Note: the PDK is modified. The flow below ran on IHP SG13G2 with a modified .lib file, in which the cells' delays, pin capacitances and power were randomly rescaled. The results are therefore not those of the original IHP SG13G2. The other PDK files (.lef, .gds, wire RC) are unchanged.

==> src/rtl/alu_181_if.sv <==
// Operand, function-select and result bus of the 74181-style ALU.
// No handshake: the ALU takes one operation on every rising edge and presents its result one cycle later.
interface alu_181_if #(parameter int WIDTH = 16);
  logic [WIDTH-1:0] A_in;
  logic [WIDTH-1:0] B_in;
  logic [3:0]       op_in;
  logic             mode;
  logic             carry_in;
  logic [WIDTH-1:0] out;
  logic             carry_out;
  logic             equal_out;

  modport master (
    output A_in, B_in, op_in, mode, carry_in,
    input  out, carry_out, equal_out
  );

  modport slave (
    input  A_in, B_in, op_in, mode, carry_in,
    output out, carry_out, equal_out
  );
endinterface

==> src/rtl/alu_181.sv <==
// 74181-style ALU widened to WIDTH bits. It uses active-low carry in/out and a registered result.
// The adder is built from 4-bit lookahead slices, which are chained through slice-level group P/G terms.
module alu_181 #(
  parameter int WIDTH = 16
) (
  input  logic      clk,
  input  logic      rst,
  alu_181_if.slave  bus
);
  localparam int NSLICE = WIDTH / 4;

  logic [WIDTH-1:0] op1;
  logic [WIDTH-1:0] op2;
  logic [WIDTH:0]   carry;
  logic [WIDTH-1:0] f_comb;

  logic [WIDTH-1:0] out_d, out_q;
  logic             carry_out_d, carry_out_q;
  logic             equal_out_d, equal_out_q;

  always_comb begin
    for (int i = 0; i < WIDTH; i++) begin
      op1[i] = bus.A_in[i] | (bus.B_in[i] & bus.op_in[0]) | (~bus.B_in[i] & bus.op_in[1]);
      op2[i] = (bus.A_in[i] & ~bus.B_in[i] & bus.op_in[2]) |
               (bus.A_in[i] &  bus.B_in[i] & bus.op_in[3]);
    end
  end

  // Carry network. Bit generate is g = op1 & op2 and bit propagate is p = op1 | op2.
  // Each slice expands its own carries from its slice carry-in.
  always_comb begin
    logic [WIDTH-1:0]  g;
    logic [WIDTH-1:0]  p;
    logic [NSLICE-1:0] grp_g;
    logic [NSLICE-1:0] grp_p;
    logic [NSLICE:0]   slice_c;
    logic [3:0]        sg;
    logic [3:0]        sp;
    logic              c0;

    g       = op1 & op2;
    p       = op1 | op2;
    grp_g   = '0;
    grp_p   = '0;
    slice_c = '0;
    carry   = '0;
    sg      = '0;
    sp      = '0;
    c0      = 1'b0;

    for (int s = 0; s < NSLICE; s++) begin
      sg = g[s*4 +: 4];
      sp = p[s*4 +: 4];
      grp_g[s] = sg[3] | (sp[3] & sg[2]) | (sp[3] & sp[2] & sg[1]) |
                 (sp[3] & sp[2] & sp[1] & sg[0]);
      grp_p[s] = &sp;
    end

    slice_c[0] = ~bus.carry_in;
    for (int s = 0; s < NSLICE; s++) begin
      slice_c[s+1] = grp_g[s] | (grp_p[s] & slice_c[s]);
    end

    for (int s = 0; s < NSLICE; s++) begin
      sg = g[s*4 +: 4];
      sp = p[s*4 +: 4];
      c0 = slice_c[s];
      carry[s*4]     = c0;
      carry[s*4 + 1] = sg[0] | (sp[0] & c0);
      carry[s*4 + 2] = sg[1] | (sp[1] & sg[0]) | (sp[1] & sp[0] & c0);
      carry[s*4 + 3] = sg[2] | (sp[2] & sg[1]) | (sp[2] & sp[1] & sg[0]) |
                       (sp[2] & sp[1] & sp[0] & c0);
    end
    carry[WIDTH] = slice_c[NSLICE];
  end

  // In logic mode the carry path still runs. Only F switches source, as on the 74181.
  always_comb begin
    if (bus.mode) begin
      f_comb = ~(op1 ^ op2);
    end else begin
      f_comb = (op1 ^ op2) ^ carry[WIDTH-1:0];
    end
  end

  always_comb begin
    out_d       = f_comb;
    carry_out_d = ~carry[WIDTH];
    equal_out_d = &f_comb;
    if (rst) begin
      out_d       = '0;
      carry_out_d = 1'b1;
      equal_out_d = 1'b0;
    end
  end

  always_ff @(posedge clk) begin
    out_q       <= out_d;
    carry_out_q <= carry_out_d;
    equal_out_q <= equal_out_d;
  end

  assign bus.out       = out_q;
  assign bus.carry_out = carry_out_q;
  assign bus.equal_out = equal_out_q;
endmodule

==> src/flat_wrapper.sv <==
// flat-port wrapper written by rule: the top's interface ports become plain ports
module alu_181_flat 
#(
  parameter int WIDTH = 16
)
  (clk, rst, bus_A_in, bus_B_in, bus_op_in, bus_mode, bus_carry_in, bus_out, bus_carry_out, bus_equal_out);
  alu_181_if #(.WIDTH(WIDTH)) bus_i ();
  input  logic clk;
  input  logic rst;
  input wire logic [$bits(bus_i.A_in)-1:0] bus_A_in;
  input wire logic [$bits(bus_i.B_in)-1:0] bus_B_in;
  input wire logic [$bits(bus_i.op_in)-1:0] bus_op_in;
  input wire logic [$bits(bus_i.mode)-1:0] bus_mode;
  input wire logic [$bits(bus_i.carry_in)-1:0] bus_carry_in;
  output wire logic [$bits(bus_i.out)-1:0] bus_out;
  output wire logic [$bits(bus_i.carry_out)-1:0] bus_carry_out;
  output wire logic [$bits(bus_i.equal_out)-1:0] bus_equal_out;
  assign bus_i.A_in = bus_A_in;
  assign bus_i.B_in = bus_B_in;
  assign bus_i.op_in = bus_op_in;
  assign bus_i.mode = bus_mode;
  assign bus_i.carry_in = bus_carry_in;
  assign bus_out = bus_i.out;
  assign bus_carry_out = bus_i.carry_out;
  assign bus_equal_out = bus_i.equal_out;
  alu_181 #(.WIDTH(WIDTH)) u_core (.clk(clk), .rst(rst), .bus(bus_i));
endmodule
==> config.mk <==
export PLATFORM = ihp-sg13g2
export DESIGN_NAME = alu_181_flat
export DESIGN_NICKNAME = d
export VERILOG_FILES = /design/src/rtl/alu_181_if.sv /design/src/rtl/alu_181.sv /design/src/flat_wrapper.sv
export SDC_FILE = /design/constraint.sdc
export NUM_CORES = 1
export LEC_CHECK = 0
export BUFFER_PORTS_ARGS = -buffer_cell sg13g2_buf_1
export CORE_MARGIN = 25
export CORE_UTILIZATION = 56
export DETAILED_ROUTE_END_ITERATION = 10
export LIB_FILES = /design/modified/sg13g2_stdcell_typ_1p20V_25C.lib
export PLACE_DENSITY = 0.83
export SLEW_MARGIN = 20
export SYNTH_ARGS = -nofsm -noshare
export SYNTH_HDL_FRONTEND = slang
export SYNTH_SLANG_ARGS = --single-unit
==> constraint.sdc <==
create_clock -name clk -period 2.8 [get_ports clk]
set_input_delay 0.14 -clock clk [delete_from_list [all_inputs] [get_ports clk]]
set_output_delay 0.14 -clock clk [all_outputs]
set_load 0.01 [all_outputs]
==> ihp-sg13g2_excerpts/config.mk <==
# Some lines of ihp-sg13g2/config.mk
# A value set with ?= is a default, which the design's own settings replace.
export DONT_USE_CELLS += \
sg13g2_lgcp_1 \
sg13g2_sighold \
sg13g2_slgcp_1 \
sg13g2_dfrbp_2
export IO_PLACER_V ?= Metal2
export IO_PLACER_H ?= Metal3
export MIN_ROUTING_LAYER    ?= Metal2
export MAX_ROUTING_LAYER    ?= Metal5
==> ihp-sg13g2_excerpts/tech.lef <==
# Some lines of ihp-sg13g2/lef/sg13g2_tech.lef
LAYER Metal1
  TYPE ROUTING ;
  DIRECTION HORIZONTAL ;
  PITCH 0.42 ;
  WIDTH 0.16 ;
END Metal1
LAYER Metal2
  TYPE ROUTING ;
  DIRECTION VERTICAL ;
  PITCH 0.48 ;
  WIDTH 0.20 ;
END Metal2
LAYER Metal3
  TYPE ROUTING ;
  DIRECTION HORIZONTAL ;
  PITCH 0.42 ;
  WIDTH 0.20 ;
END Metal3
LAYER Metal4
  TYPE ROUTING ;
  DIRECTION VERTICAL ;
  PITCH 0.48 ;
  WIDTH 0.20 ;
END Metal4
LAYER Metal5
  TYPE ROUTING ;
  DIRECTION HORIZONTAL ;
  PITCH 0.42 ;
  WIDTH 0.20 ;
END Metal5
# Some lines of ihp-sg13g2/lef/sg13g2_stdcell.lef
SITE CoreSite
  CLASS CORE ;
  SIZE 0.48 BY 3.78 ;
END CoreSite
==> ihp-sg13g2_excerpts/setRC.tcl <==
# Some lines of ihp-sg13g2/setRC.tcl
# kohm/um and pF/um, for estimates until the routed wires are extracted.
set_layer_rc -layer Metal2 -resistance 2.53519E-03 -capacitance 1.69121E-04
set_layer_rc -layer Metal3 -resistance 1.54329E-03 -capacitance 1.82832E-04
set_layer_rc -layer Metal4 -resistance 6.31424E-04 -capacitance 1.66454E-04
set_layer_rc -layer Metal5 -resistance 6.84051E-04 -capacitance 8.57431E-05
set_wire_rc -signal -resistance 2.07259E-03 -capacitance 1.73072E-04
set_wire_rc -clock -resistance 2.48603E-03 -capacitance 1.44812E-04
==> ihp-sg13g2_excerpts/modified/cells.lib <==
/* Modified .lib (not the original IHP SG13G2 values) */
/* An excerpt, not the whole library; the values are the modified ones that the flow read. It holds,
   for a selection of cell families, the type with the most instances after synthesis (run 1). It
   also covers part of the worst setup path after synthesis (run 1). Delay tables are given for some
   arcs of that path, cut to the rows and columns near its slews and loads. Of an arc's conditions,
   only those that set its delay on the path are kept. The other tables are samples, cut to their
   first index points. Other cells, attributes and tables are omitted. */
/* /design/modified/sg13g2_stdcell_typ_1p20V_25C.lib (modified) */
library (sg13g2_stdcell_typ_1p20V_25C) {
  delay_model : table_lookup;
  capacitive_load_unit (1,pf);
  leakage_power_unit : "1pW";
  time_unit : "1ns";
  voltage_unit : "1V";
  nom_voltage : 1.2;
  power_lut_template (POWER_7x7ds1) {
    variable_1 : input_transition_time;
    variable_2 : total_output_net_capacitance;
  }
  lu_table_template (TIMING_DELAY_7x7ds1) {
    variable_1 : input_net_transition;
    variable_2 : total_output_net_capacitance;
  }
  power_lut_template (passive_POWER_7x1ds1) {
    variable_1 : input_transition_time;
  }
  cell (sg13g2_a21o_1) {
    area : 12.7008;
    pin (X) {
      direction : "output";
      function : "((A1*A2)+B1)";
      max_capacitance : 0.3;
      timing () {
        related_pin : "A2";
        timing_sense : positive_unate;
        timing_type : combinational;
        when : "!B1";
        cell_rise (TIMING_DELAY_7x7ds1) {
          index_1 ("0.0186, 0.0966");
          index_2 ("0.001, 0.0234, 0.039");
          values ( \
            "0.101629, 0.186334, 0.23902", \
            "0.141493, 0.226706, 0.279389" \
          );
        }
      }
    }
    pin (A1) {
      direction : "input";
      capacitance : 0.00260888;
      rise_capacitance : 0.00260158;
      fall_capacitance : 0.00261618;
    }
    pin (A2) {
      direction : "input";
      capacitance : 0.00269505;
      rise_capacitance : 0.00273733;
      fall_capacitance : 0.00265275;
    }
    pin (B1) {
      direction : "input";
      capacitance : 0.00252636;
      rise_capacitance : 0.00258812;
      fall_capacitance : 0.00246462;
    }
  }
  cell (sg13g2_a21oi_1) {
    area : 9.072;
    cell_leakage_power : 41.2117;
    pin (Y) {
      direction : "output";
      function : "!((A1*A2)+B1)";
      max_capacitance : 0.3;
    }
    pin (A1) {
      direction : "input";
      capacitance : 0.00289336;
      rise_capacitance : 0.00286648;
      fall_capacitance : 0.00292024;
    }
    pin (A2) {
      direction : "input";
      capacitance : 0.00292751;
      rise_capacitance : 0.00297199;
      fall_capacitance : 0.00288303;
    }
    pin (B1) {
      direction : "input";
      capacitance : 0.00276316;
      rise_capacitance : 0.00283085;
      fall_capacitance : 0.00269548;
    }
  }
  cell (sg13g2_and2_1) {
    area : 9.072;
    cell_leakage_power : 46.7874;
    pin (X) {
      direction : "output";
      function : "(A*B)";
      max_capacitance : 0.3;
      timing () {
        related_pin : "A";
        timing_sense : positive_unate;
        timing_type : combinational;
        cell_rise (TIMING_DELAY_7x7ds1) {
          index_1 ("0.0186, 0.0966, 0.174");
          index_2 ("0.001, 0.0234");
          values ( \
            "0.0822089, 0.167502", \
            "0.122124, 0.208624", \
            "0.148318, 0.235842" \
          );
        }
      }
    }
    pin (A) {
      direction : "input";
      capacitance : 0.00244086;
      rise_capacitance : 0.0024426;
      fall_capacitance : 0.00243911;
    }
    pin (B) {
      direction : "input";
      capacitance : 0.00243468;
      rise_capacitance : 0.00248592;
      fall_capacitance : 0.00238343;
    }
  }
  cell (sg13g2_buf_4) {
    area : 14.5152;
    pin (X) {
      direction : "output";
      function : "A";
      max_capacitance : 1.2;
      timing () {
        related_pin : "A";
        timing_sense : positive_unate;
        timing_type : combinational;
        cell_fall (TIMING_DELAY_7x7ds1) {
          index_1 ("0.0966, 0.174");
          index_2 ("0.001, 0.0936, 0.156");
          values ( \
            "0.118816, 0.196415, 0.238744", \
            "0.148185, 0.228267, 0.270557" \
          );
        }
      }
    }
    pin (A) {
      direction : "input";
      capacitance : 0.00377619;
      rise_capacitance : 0.00393638;
      fall_capacitance : 0.00361601;
    }
  }
  cell (sg13g2_buf_8) {
    area : 23.5872;
    cell_leakage_power : 374.053;
    pin (X) {
      direction : "output";
      function : "A";
      max_capacitance : 2.4;
    }
    pin (A) {
      direction : "input";
      capacitance : 0.0087371;
      rise_capacitance : 0.00888303;
      fall_capacitance : 0.00859117;
    }
  }
  cell (sg13g2_dfrbpq_1) {
    area : 48.9888;
    cell_leakage_power : 280.784;
    pin (Q) {
      direction : "output";
      function : "IQ";
      max_capacitance : 0.3;
      timing () {
        related_pin : "CLK";
        timing_sense : non_unate;
        timing_type : rising_edge;
        cell_rise (TIMING_DELAY_7x7ds1) {
          index_1 ("0.0186, 0.0966");
          index_2 ("0.001, 0.0234");
          values ( \
            "0.232905, 0.330118", \
            "0.288886, 0.386956" \
          );
        }
      }
    }
    pin (CLK) {
      direction : "input";
      capacitance : 0.00307434;
      rise_capacitance : 0.00329598;
      fall_capacitance : 0.00281577;
      internal_power () {
        rise_power (passive_POWER_7x1ds1) {
          index_1 ("0.0186, 0.0966, 0.174");
          values ( \
            "0.0152446, 0.0147115, 0.0147479" \
          );
        }
      }
    }
    pin (D) {
      direction : "input";
      capacitance : 0.00157578;
      rise_capacitance : 0.00156458;
      fall_capacitance : 0.00158699;
    }
    pin (RESET_B) {
      direction : "input";
      capacitance : 0.00564619;
      rise_capacitance : 0.00565721;
      fall_capacitance : 0.005637;
    }
    ff (IQ,IQN) {
      clear : "RESET_B'";
      clocked_on : "CLK";
      next_state : "D";
    }
  }
  cell (sg13g2_inv_1) {
    area : 5.4432;
    cell_leakage_power : 42.8422;
    pin (Y) {
      direction : "output";
      function : "!(A)";
      max_capacitance : 0.3;
      timing () {
        related_pin : "A";
        timing_sense : negative_unate;
        timing_type : combinational;
        cell_rise (TIMING_DELAY_7x7ds1) {
          index_1 ("0.0186, 0.0966, 0.174");
          index_2 ("0.001, 0.0234");
          values ( \
            "0.0263228, 0.108668", \
            "0.0509868, 0.163045", \
            "0.0633079, 0.206118" \
          );
        }
      }
    }
    pin (A) {
      direction : "input";
      capacitance : 0.0031542;
      rise_capacitance : 0.00321112;
      fall_capacitance : 0.00309728;
    }
  }
  cell (sg13g2_mux2_1) {
    area : 18.144;
    cell_leakage_power : 83.7553;
    pin (X) {
      direction : "output";
      function : "(!S*A0)+(S*A1)";
      max_capacitance : 0.3;
      timing () {
        related_pin : "A1";
        timing_sense : positive_unate;
        timing_type : combinational;
        cell_rise (TIMING_DELAY_7x7ds1) {
          index_1 ("0.0186, 0.0966, 0.174");
          index_2 ("0.001, 0.0234, 0.039");
          values ( \
            "0.0872931, 0.173675, 0.225169", \
            "0.126118, 0.214431, 0.266109", \
            "0.15215, 0.243443, 0.295283" \
          );
        }
      }
      internal_power () {
        related_pin : "S";
        rise_power (POWER_7x7ds1) {
          index_1 ("0.0186, 0.0966");
          index_2 ("0.001, 0.0234");
          values ( \
            "0.0171551, 0.0178744", \
            "0.0169825, 0.0176653" \
          );
        }
      }
    }
    pin (A0) {
      direction : "input";
      capacitance : 0.00286397;
      rise_capacitance : 0.0029077;
      fall_capacitance : 0.00282022;
    }
    pin (A1) {
      direction : "input";
      capacitance : 0.00297115;
      rise_capacitance : 0.00301471;
      fall_capacitance : 0.00292759;
    }
    pin (S) {
      direction : "input";
      capacitance : 0.00520182;
      rise_capacitance : 0.00524949;
      fall_capacitance : 0.00515415;
    }
  }
  cell (sg13g2_nand2_1) {
    area : 7.2576;
    cell_leakage_power : 59.3093;
    pin (Y) {
      direction : "output";
      function : "!(A*B)";
      max_capacitance : 0.3;
    }
    pin (A) {
      direction : "input";
      capacitance : 0.00227988;
      rise_capacitance : 0.00231284;
      fall_capacitance : 0.00224693;
    }
    pin (B) {
      direction : "input";
      capacitance : 0.00235271;
      rise_capacitance : 0.00244586;
      fall_capacitance : 0.00225956;
    }
  }
  cell (sg13g2_nand3_1) {
    area : 9.072;
    pin (Y) {
      direction : "output";
      function : "!(A*B*C)";
      max_capacitance : 0.3;
      timing () {
        related_pin : "C";
        timing_sense : negative_unate;
        timing_type : combinational;
        cell_fall (TIMING_DELAY_7x7ds1) {
          index_1 ("0.0186, 0.0966");
          index_2 ("0.001, 0.0234, 0.039");
          values ( \
            "0.0657238, 0.22139, 0.328259", \
            "0.0953268, 0.257327, 0.36477" \
          );
        }
      }
    }
    pin (A) {
      direction : "input";
      capacitance : 0.00227502;
      rise_capacitance : 0.00230343;
      fall_capacitance : 0.0022466;
    }
    pin (B) {
      direction : "input";
      capacitance : 0.0023775;
      rise_capacitance : 0.00246078;
      fall_capacitance : 0.00229422;
    }
    pin (C) {
      direction : "input";
      capacitance : 0.00235354;
      rise_capacitance : 0.0024492;
      fall_capacitance : 0.00225789;
    }
  }
  cell (sg13g2_nor2_1) {
    area : 7.2576;
    cell_leakage_power : 43.9495;
    pin (Y) {
      direction : "output";
      function : "!(A+B)";
      max_capacitance : 0.3;
      internal_power () {
        related_pin : "B";
        rise_power (POWER_7x7ds1) {
          index_1 ("0.0186, 0.0966, 0.174");
          index_2 ("0.001, 0.0234");
          values ( \
            "0.00390759, 0.00463847", \
            "0.00376167, 0.00419537", \
            "0.00403123, 0.00415668" \
          );
        }
      }
    }
    pin (A) {
      direction : "input";
      capacitance : 0.00352719;
      rise_capacitance : 0.00349413;
      fall_capacitance : 0.00356025;
    }
    pin (B) {
      direction : "input";
      capacitance : 0.00338611;
      rise_capacitance : 0.00347161;
      fall_capacitance : 0.00330059;
    }
  }
  cell (sg13g2_nor4_2) {
    area : 21.7728;
    pin (Y) {
      direction : "output";
      function : "!(A+B+C+D)";
      max_capacitance : 0.6;
      timing () {
        related_pin : "D";
        timing_sense : negative_unate;
        timing_type : combinational;
        cell_rise (TIMING_DELAY_7x7ds1) {
          index_1 ("0.0966, 0.174");
          index_2 ("0.001, 0.0468");
          values ( \
            "0.130671, 0.551952", \
            "0.157659, 0.593182" \
          );
        }
      }
    }
    pin (A) {
      direction : "input";
      capacitance : 0.0066803;
      rise_capacitance : 0.00660313;
      fall_capacitance : 0.00675746;
    }
    pin (B) {
      direction : "input";
      capacitance : 0.00663191;
      rise_capacitance : 0.00661178;
      fall_capacitance : 0.00665202;
    }
    pin (C) {
      direction : "input";
      capacitance : 0.00657959;
      rise_capacitance : 0.00661217;
      fall_capacitance : 0.00654701;
    }
    pin (D) {
      direction : "input";
      capacitance : 0.00641941;
      rise_capacitance : 0.00663367;
      fall_capacitance : 0.00620514;
    }
  }
  cell (sg13g2_o21ai_1) {
    area : 9.072;
    cell_leakage_power : 72.1848;
    pin (Y) {
      direction : "output";
      function : "!((A1+A2)*B1)";
      max_capacitance : 0.3;
      timing () {
        related_pin : "A1";
        timing_sense : negative_unate;
        timing_type : combinational;
        cell_rise (TIMING_DELAY_7x7ds1) {
          index_1 ("0.0186, 0.0966, 0.174");
          index_2 ("0.001, 0.0234");
          values ( \
            "0.0868939, 0.290715", \
            "0.123953, 0.332842", \
            "0.148049, 0.368895" \
          );
        }
      }
    }
    pin (A1) {
      direction : "input";
      capacitance : 0.00387728;
      rise_capacitance : 0.00398381;
      fall_capacitance : 0.00377076;
    }
    pin (A2) {
      direction : "input";
      capacitance : 0.00384169;
      rise_capacitance : 0.00405667;
      fall_capacitance : 0.00362671;
    }
    pin (B1) {
      direction : "input";
      capacitance : 0.00369107;
      rise_capacitance : 0.00379456;
      fall_capacitance : 0.00358759;
    }
  }
  cell (sg13g2_or2_1) {
    area : 9.072;
    cell_leakage_power : 56.2985;
    pin (X) {
      direction : "output";
      function : "(A+B)";
      max_capacitance : 0.3;
      timing () {
        related_pin : "A";
        timing_sense : positive_unate;
        timing_type : combinational;
        cell_rise (TIMING_DELAY_7x7ds1) {
          index_1 ("0.0186, 0.0966, 0.174");
          index_2 ("0.001, 0.0234, 0.039");
          values ( \
            "0.0682037, 0.148033, 0.200587", \
            "0.113172, 0.193634, 0.246252", \
            "0.142171, 0.223685, 0.276254" \
          );
        }
      }
    }
    pin (A) {
      direction : "input";
      capacitance : 0.00222187;
      rise_capacitance : 0.00221337;
      fall_capacitance : 0.00223037;
    }
    pin (B) {
      direction : "input";
      capacitance : 0.00206741;
      rise_capacitance : 0.00211406;
      fall_capacitance : 0.00202074;
    }
  }
  cell (sg13g2_tiehi) {
    area : 7.2576;
    cell_leakage_power : 38.3236;
    pin (L_HI) {
      direction : "output";
      function : "1";
    }
  }
  cell (sg13g2_xnor2_1) {
    area : 14.5152;
    cell_leakage_power : 81.8021;
    pin (Y) {
      direction : "output";
      function : "!(A^B)";
      max_capacitance : 0.3;
      timing () {
        related_pin : "B";
        timing_sense : non_unate;
        timing_type : combinational;
        cell_rise (TIMING_DELAY_7x7ds1) {
          index_1 ("0.0186, 0.0966, 0.174, 0.3294");
          index_2 ("0.001, 0.0234");
          values ( \
            "0.075424, 0.288336", \
            "0.120703, 0.345957", \
            "0.149099, 0.400795", \
            "0.187533, 0.496797" \
          );
        }
      }
    }
    pin (A) {
      direction : "input";
      capacitance : 0.00652128;
      rise_capacitance : 0.00655978;
      fall_capacitance : 0.00648278;
    }
    pin (B) {
      direction : "input";
      capacitance : 0.00590244;
      rise_capacitance : 0.00592715;
      fall_capacitance : 0.00587773;
    }
  }
}
Results with the modified .lib:
# The excerpt's cells in the synthesized netlist (run 1)
[synth_cells_by_type]
columns = ["cell", "n", "area_um2"]
rows = [
  ["nor2_1", 47, 341.1],
  ["o21ai_1", 29, 263.1],
  ["nand2_1", 28, 203.2],
  ["dfrbpq_1", 18, 881.8],
  ["a21oi_1", 18, 163.3],
  ["mux2_1", 15, 272.2],
  ["xnor2_1", 14, 203.2],
  ["and2_1", 11, 99.8],
  ["inv_1", 9, 49.0],
  ["nand3_1", 6, 54.4],
  ["or2_1", 6, 54.4],
  ["buf_8", 4, 94.3],
  ["a21o_1", 2, 25.4],
  ["nor4_2", 1, 21.8],
  ["buf_4", 1, 14.5],
  ["tiehi", 1, 7.3],
  ["other types (19)", 72, 854.4],
  ["total", 282, 3603.2],
]

# Cell delays on the worst setup path before layout (run 1)
# No wires, ideal clock.
[synth_path_start]
kind = "input to register"
port_arrival_ns = 0.1400
[synth_arcs]
columns = ["cell", "pins", "edge_in_out", "input_slew_ns", "fanout", "output_load_pF", "cell_delay_ns", "t_out_ns"]
rows = [
  ["buf_8", "A -> X", "rise -> rise", 0.0000, 9, 0.0245, 0.0667, 0.2067],
  ["mux2_1", "A1 -> X", "rise -> rise", 0.0296, 2, 0.0052, 0.1091, 0.3158],
  ["a21o_1", "A2 -> X", "rise -> rise", 0.0477, 1, 0.0024, 0.1220, 0.4378],
  ["nand3_1", "C -> Y", "rise -> fall", 0.0320, 3, 0.0074, 0.1154, 0.5531],
  ["a221oi_1", "B1 -> Y", "fall -> rise", 0.1072, 4, 0.0121, 0.2715, 0.8246],
  ["a221oi_1", "B2 -> Y", "rise -> fall", 0.2623, 1, 0.0036, 0.1583, 0.9829],
  ["buf_4", "A -> X", "fall -> fall", 0.1090, 9, 0.0251, 0.1438, 1.1267],
  ["o21ai_1", "A1 -> Y", "fall -> rise", 0.0437, 4, 0.0118, 0.1976, 1.3243],
  ["a221oi_1", "A1 -> Y", "rise -> fall", 0.1993, 1, 0.0059, 0.1736, 1.4978],
  ["xnor2_1", "B -> Y", "fall -> rise", 0.1352, 2, 0.0051, 0.1788, 1.6767],
  ["nand4_1", "D -> Y", "rise -> fall", 0.1545, 1, 0.0062, 0.1899, 1.8666],
  ["nor4_2", "D -> Y", "fall -> rise", 0.1330, 1, 0.0016, 0.1486, 2.0152],
]
[synth_path_end]
arrival_time_ns = 2.0152
required_ns = 2.5714
setup_slack_ns = 0.5562

Results with the modified .lib:
==> flow_metrics.tcl, run 1 <==
set metrics [dict create \
    tightest_slew_ps 300 \
    die_h_um 130 \
    seqPwrFrac_pct 52.6 \
    fmax_mhz 401 \
    seq_area_um2 882 \
    drv_fanout 0 \
    place_worst_setup_slack_ps 124 \
    grt_max_degree 9 \
    cts_max_level 2 \
    cp.arrival_ps 2490 \
    synth_warnings 1 \
    cp-end-kind "flop" \
    hold_path.class "in -> reg" \
    root_buffer "buf_4" \
    final_hold_viol_count 0 \
    postCtsResizedCells 0 \
    first_pass_iters 4 \
    endpoint "u_core.bus.equal_out" \
    finalNetCount 414 \
    grt_pass1_vias 2210 \
    setup_violations 0 \
    slew_viol_final 0 \
    ys_types 35 \
    power_density_nw_per_um2 238 \
    dr.first_iter.drc_count 154 \
    p_comb_share_pct 31.7 \
    timing.final.ws_setup_ps 304 \
    tns_ps 0 \
    post-dp-hpwl_um 7270 \
    rsz0062_at_grt "no" \
    wl_um 8410 \
    vias_per_cell 5.94 \
    ys_seq_area_share_pct 24.5 \
    p_sw_share_pct 20.6 \
    clockBufferDepth 2 \
    grt_antenna_before_repair 0 \
    grt_usage_pct 6.78 \
    power_switching_uw 208 \
    die_area_um2 17000 \
    crit_start "bus_op_in[0]" \
    required_ps 2800 \
    nWellTaps 0 \
    holdPathStages 2 \
    ant_nets 0 \
    fp-row-count 20 \
    cts.sinks 18 \
    antenna_cells 0 \
    dieWidth_um 130 \
    area_growth_pct 17.5 \
    n_fill_cell 322 \
    timing.final.crit_share_pct 89.1 \
    ys_ff_latch 18 \
    cap_violations 0 \
    post-route-min-period_ps 2500 \
    cts.clk_slew.worst_paths_ps 50 \
    synth-main-ff-cell "dfrbpq_1" \
    place_congestion 0.509 \
    whs_ps 202 \
    p_int_uw 800 \
    netlist_instances 282 \
    ctsHoldBuffers 0 \
    cts_setup_buffers 0 \
    power.leakage_nw 78.5 \
    initial_core_util_pct 59.8 \
    crit_type "in -> reg" \
    grt_pass1_wl_um 13500 \
    globalRouteOverflowTotal 0 \
    cts_buffers 5 \
    critPathMaxFanout 8 \
    portBuffers 57 \
    slew_headroom_pct 88.0 \
    peakVddDrop_mv 1.47 \
    multiInputGateArea_um2 2490 \
    route.detailed.drc 0 \
    crit_path_start_kind "primary input" \
    avgSynthCellArea_um2 12.8 \
    status "finished clean" \
    io_pins 58 \
    pwr-share-clk_pct 15.7 \
    syn_area_um2 3600 \
    core_um2 6020 \
    wire_per_inst_um 22.5 \
    drive_gt1_share_pct 4.55 \
    vias 2221 \
    tritoncts "done" \
]
-- critical path: stages --
cell and delay, ps:
buf_1 70, buf_2 150, mux2_1 170, nor2_2 190, nor2_1 150, nor2b_1 160, a221oi_1 230, buf_1 270
nor2_1 150, nor4_1 300, mux2_1 190, nand4_1 150, nor4_2 160
-- routing by layer --
layer / vias up / wire length [um] / track usage [%] / part of all wire, %
Metal1: 1151 / - / - / -
Metal2: 991 / 4230 / 17.2 / 50
Metal3: 79 / 3770 / 10.3 / 45
Metal4: 0 / 403 / 0.342 / 4.8
Metal5: - / 0 / 0 / 0
-- worst min path at each step --
stage                     slack [ps]    startpoint                   end
after floorplan                  360  bus_A_in[15]  u_core.bus.carry_out
after global placement           440           rst     u_core.bus.out[4]
final                            200           rst     u_core.bus.out[1]
after CTS                        200           rst     u_core.bus.out[1]
after global routing             220           rst     u_core.bus.out[4]
after detailed placement         450           rst     u_core.bus.out[4]
-- cells by family after synthesis --
kind of cell / after synthesis / share of synthesized area (%)
AO/OA/AOI/OAI: 59 / 16.0
XOR/XNOR: 19 / 7.65
buffers and inverters: 22 / 6.09
flip-flops: 18 / 24.5
multiplexers: 19 / 11.8
other: 1 / 0.201
AND/OR/NAND/NOR: 144 / 33.8
-- cell type report --
class                   instances  share of cell area, %
repair buffers                 79                   13.7
multi-input cells             241                   58.9
inverters                      11                   1.50
clock buffers                   5                   1.71
clock inverters                 2                  0.257
tie cells                      18                   3.08
flip-flops and latches         18                   20.8
-- per-stage QoR --
step | utilization (%) | cell area, um^2 | std cells | power [mW]
floorplan | - | 3730 | 299 | 0.774
global placement | 68.9 | 4150 | 367 | 0.846
detailed placement | 68.9 | 4150 | 367 | 0.853
CTS | 70.3 | 4230 | 374 | 1.01
global route | 70.3 | 4230 | 374 | 1.05
finish | 70.3 | 4230 | 374 | 1.01
-- registers in the layout, summed over array words and instances (netlist names) --
| signal | cells |
|---|---|
| u_core.bus.carry_out | 1 |
| u_core.bus.equal_out | 1 |
| u_core.bus.out | 16 |
-- Yosys cell counts (3+ instances only) --
cell type	number	area share (%)
nor2_1	47	9.5
a22oi_1	6	1.8
a221oi_1	3	1.2
nor2b_1	13	3.3
mux2_1	15	7.6
mux4_1	4	4.2
o21ai_1	29	7.3
buf_8	4	2.6
nand2_1	28	5.6
xnor2_1	14	5.6
inv_1	9	1.4
xor2_1	5	2.0
nor2_2	3	0.91
buf_1	4	0.81
nand3_1	6	1.5
a21oi_1	18	4.5
nand4_1	3	0.91
nor3_1	10	2.5
and2_1	11	2.8
or2_1	6	1.5
dfrbpq_1	18	24
nand2b_1	8	2.0
-- layout by cell type, fill, tap and decap left out, types with 3 or more instances in the layout --
| master | instances |
|---|---|
| a21oi_1 | 18 |
| a221oi_1 | 3 |
| a22oi_1 | 6 |
| and2_1 | 11 |
| buf_1 | 75 |
| buf_2 | 4 |
| buf_4 | 5 |
| dfrbpq_1 | 18 |
| inv_1 | 11 |
| mux2_1 | 15 |
| mux4_1 | 4 |
| nand2_1 | 28 |
| nand2b_1 | 8 |
| nand3_1 | 6 |
| nand4_1 | 3 |
| nor2_1 | 47 |
| nor2_2 | 3 |
| nor2b_1 | 13 |
| nor3_1 | 10 |
| o21ai_1 | 29 |
| or2_1 | 6 |
| tiehi | 18 |
| xnor2_1 | 14 |
| xor2_1 | 5 |
-- power groups by stage --
stage	registers [mW]	logic [mW]	clock network [mW]
after CTS	0.530	0.318	0.163
after global placement	0.536	0.311	0
after global routing	0.531	0.348	0.173
after floorplan	0.543	0.231	0
after detailed placement	0.537	0.316	0
final	0.530	0.319	0.158
Note: power is estimated with default switching activity, not from simulation.
==> inputs of run 2 (changes only) <==
--- a/config.mk
+++ b/config.mk
@@ -5,12 +5,15 @@
 export SDC_FILE = /design/constraint.sdc
 export NUM_CORES = 1
 export LEC_CHECK = 0
+export ABC_AREA = 1
 export BUFFER_PORTS_ARGS = -buffer_cell sg13g2_buf_1
+export CAP_MARGIN = 10
 export CORE_MARGIN = 25
-export CORE_UTILIZATION = 56
+export CORE_UTILIZATION = 53
 export DETAILED_ROUTE_END_ITERATION = 10
 export LIB_FILES = /design/modified/sg13g2_stdcell_typ_1p20V_25C.lib
-export PLACE_DENSITY = 0.83
+export PLACE_DENSITY = 0.81
+export REMOVE_ABC_BUFFERS = 1
 export SLEW_MARGIN = 20
 export SYNTH_ARGS = -nofsm -noshare
 export SYNTH_HDL_FRONTEND = slang
Results with the modified .lib:
==> run 2 against run 1 <==
  * Sequential power fell by 1%
  * Non-clock buffer count fell by 11
  * Setup slack improved by 120 ps
  * Clock-buffer cell count did not move
  * Sequential share of layout area rose by 4.2 points
  * Utilization shrank 4.4 points
  * Final cell count fell by 14%
  * Via count shrank 23%
  * Die area decreased by 8.0%
  * Final area down 17%
  * Clock power down 3%
==> flow_metrics.tcl, run 2 <==
set metrics [dict create \
    slew_viol_final 0 \
    ys_seq_area_share_pct 29.7 \
    core_um2 5340 \
    cts.sinks 18 \
    p_comb_share_pct 23.8 \
    crit_path_start_kind "primary input" \
    yosys-top-cells-count "a21oi_1, nand2_2, nand2_1, o21ai_1, inv_1" \
    tightest_slew_ps 260 \
    power_switching_uw 163 \
    post-route-min-period_ps 2380 \
    initial_core_util_pct 55.7 \
    die_area_um2 15600 \
    largest_register_ffs 16 \
    peakVddDrop_mv 1.24 \
    status "finished clean" \
    drv_fanout 0 \
    dieWidth_um 125 \
    clockBufferDepth 2 \
    portBuffers 57 \
    dr.first_iter.drc_count 97 \
    netlist_instances 238 \
    setup_violations 0 \
    crit_top_cell "nand2_2" \
    synth_top_area_share_pct 29.7 \
    cts.clk_slew.worst_paths_ps 50 \
    first_pass_iters 4 \
    vias_per_cell 5.28 \
    timing.final.crit_share_pct 84.9 \
    fmax_mhz 421 \
    stdcell_area_um2 3520 \
    cts_setup_buffers 0 \
    root_buffer "buf_4" \
    cp.arrival_ps 2420 \
    place_congestion 0.500 \
    seqPwrFrac_pct 59.0 \
    final_hold_viol_count 0 \
    postCtsResizedCells 0 \
    rsz0062_at_grt "no" \
    vias 1707 \
    synth_warnings 1 \
    route.detailed.drc 0 \
    ys_types 27 \
    tritoncts "done" \
    grt_usage_pct 5.42 \
    cp-end-kind "flop" \
    cts_buffers 5 \
    syn_area_um2 2970 \
    nWellTaps 0 \
    power_density_nw_per_um2 252 \
    ant_nets 0 \
    critPathSlowestCell "buf_1" \
    ctsHoldBuffers 0 \
    antenna_cells 0 \
    wl_um 6160 \
    cts_max_level 2 \
    grt_max_degree 9 \
    grt_pass1_wl_um 9710 \
    final_cell_mix "buf_1, a21oi_1, nand2_2" \
    critPathMaxFanout 5 \
    wire_per_inst_um 19.1 \
    grt_pass1_vias 1690 \
    io_pins 58 \
    final_util_pct 65.9 \
    crit_type "in -> reg" \
    hold_path.class "in -> reg" \
    avgSynthCellArea_um2 12.5 \
    required_ps 2840 \
    synth-main-ff-cell "dfrbpq_1" \
    max_stage_delay_ps 170 \
    critPathBufInv 3 \
    synth.area.top_cells "dfrbpq_1, nand2_2, a21oi_1, o21ai_1, nand2_1" \
    p_sw_share_pct 18.4 \
    p_int_uw 724 \
    ys_ff_latch 18 \
    slew_headroom_pct 89.6 \
    power.leakage_nw 81.7 \
    pwr-share-clk_pct 17.3 \
    p_total_uw 888 \
    finalNetCount 363 \
    globalRouteOverflowTotal 0 \
    grt_antenna_before_repair 0 \
    die_h_um 125 \
    tns_ps 0 \
    yosysTopAreaCell "dfrbpq_1" \
    area_growth_pct 18.4 \
    final_common_cell "buf_1" \
    crit_family "simple AND/OR/NAND/NOR gates" \
    drive_gt1_share_pct 14.9 \
    post-dp-hpwl_um 5410 \
    cap_violations 0 \
    fp-row-count 19 \
    placed_area_um2 3440 \
]
-- run 2: cell type report --
cell class                      count  area (um^2)
Fill cell                         302         1820
Multi-Input combinational cell    183         1750
Sequential cell                    18          882
Timing Repair Buffer               68          494
Inverter                           29          187
Tie cell                           18          131
Clock buffer                        5         72.6
Clock inverter                      2         10.9
-- run 2: power by group through the flow --
stage               Sequential [mW]  Combinational (mW)  Clock, mW
floorplan                     0.536               0.133          0
global placement              0.529               0.208          0
detailed placement            0.530               0.211          0
CTS                           0.524               0.211      0.155
global route                  0.524               0.235      0.165
finish                        0.523               0.211      0.153
-- run 2: kinds of logic after synthesis --
group | Yosys count | synth area share [%]
AND/OR/NAND/NOR | 105 | 32.2
AO/OA/AOI/OAI | 68 | 21.6
buffers and inverters | 36 | 11.4
flip-flops | 18 | 29.7
XOR/XNOR | 10 | 4.88
other | 1 | 0.244
-- run 2: worst paths after layout --
check | from | end | cells past startpoint
min | rst | u_core.bus.out[11] | 2
max | bus_op_in[2] | u_core.bus.equal_out | 37
-- run 2: layer usage --
metal | vias up | wire [um] | part of all wire, % | global-route usage, %
Metal1 | 944 | - | - | -
Metal2 | 725 | 3180 | 52 | 13.8
Metal5 | - | 0 | 0 | 0
Metal3 | 38 | 2700 | 44 | 8.24
Metal4 | 0 | 283 | 4.6 | 0.296
-- run 2: metrics by stage --
step | setup slack [ps] | instances | hold slack [ps]
2_1_floorplan | 616 | 248 | 215
3_3_place_gp | 295 | 316 | 352
3_5_place_dp | 208 | 316 | 353
4_1_cts | 435 | 323 | 122
5_1_grt | 178 | 323 | 154
6_report | 424 | 323 | 130
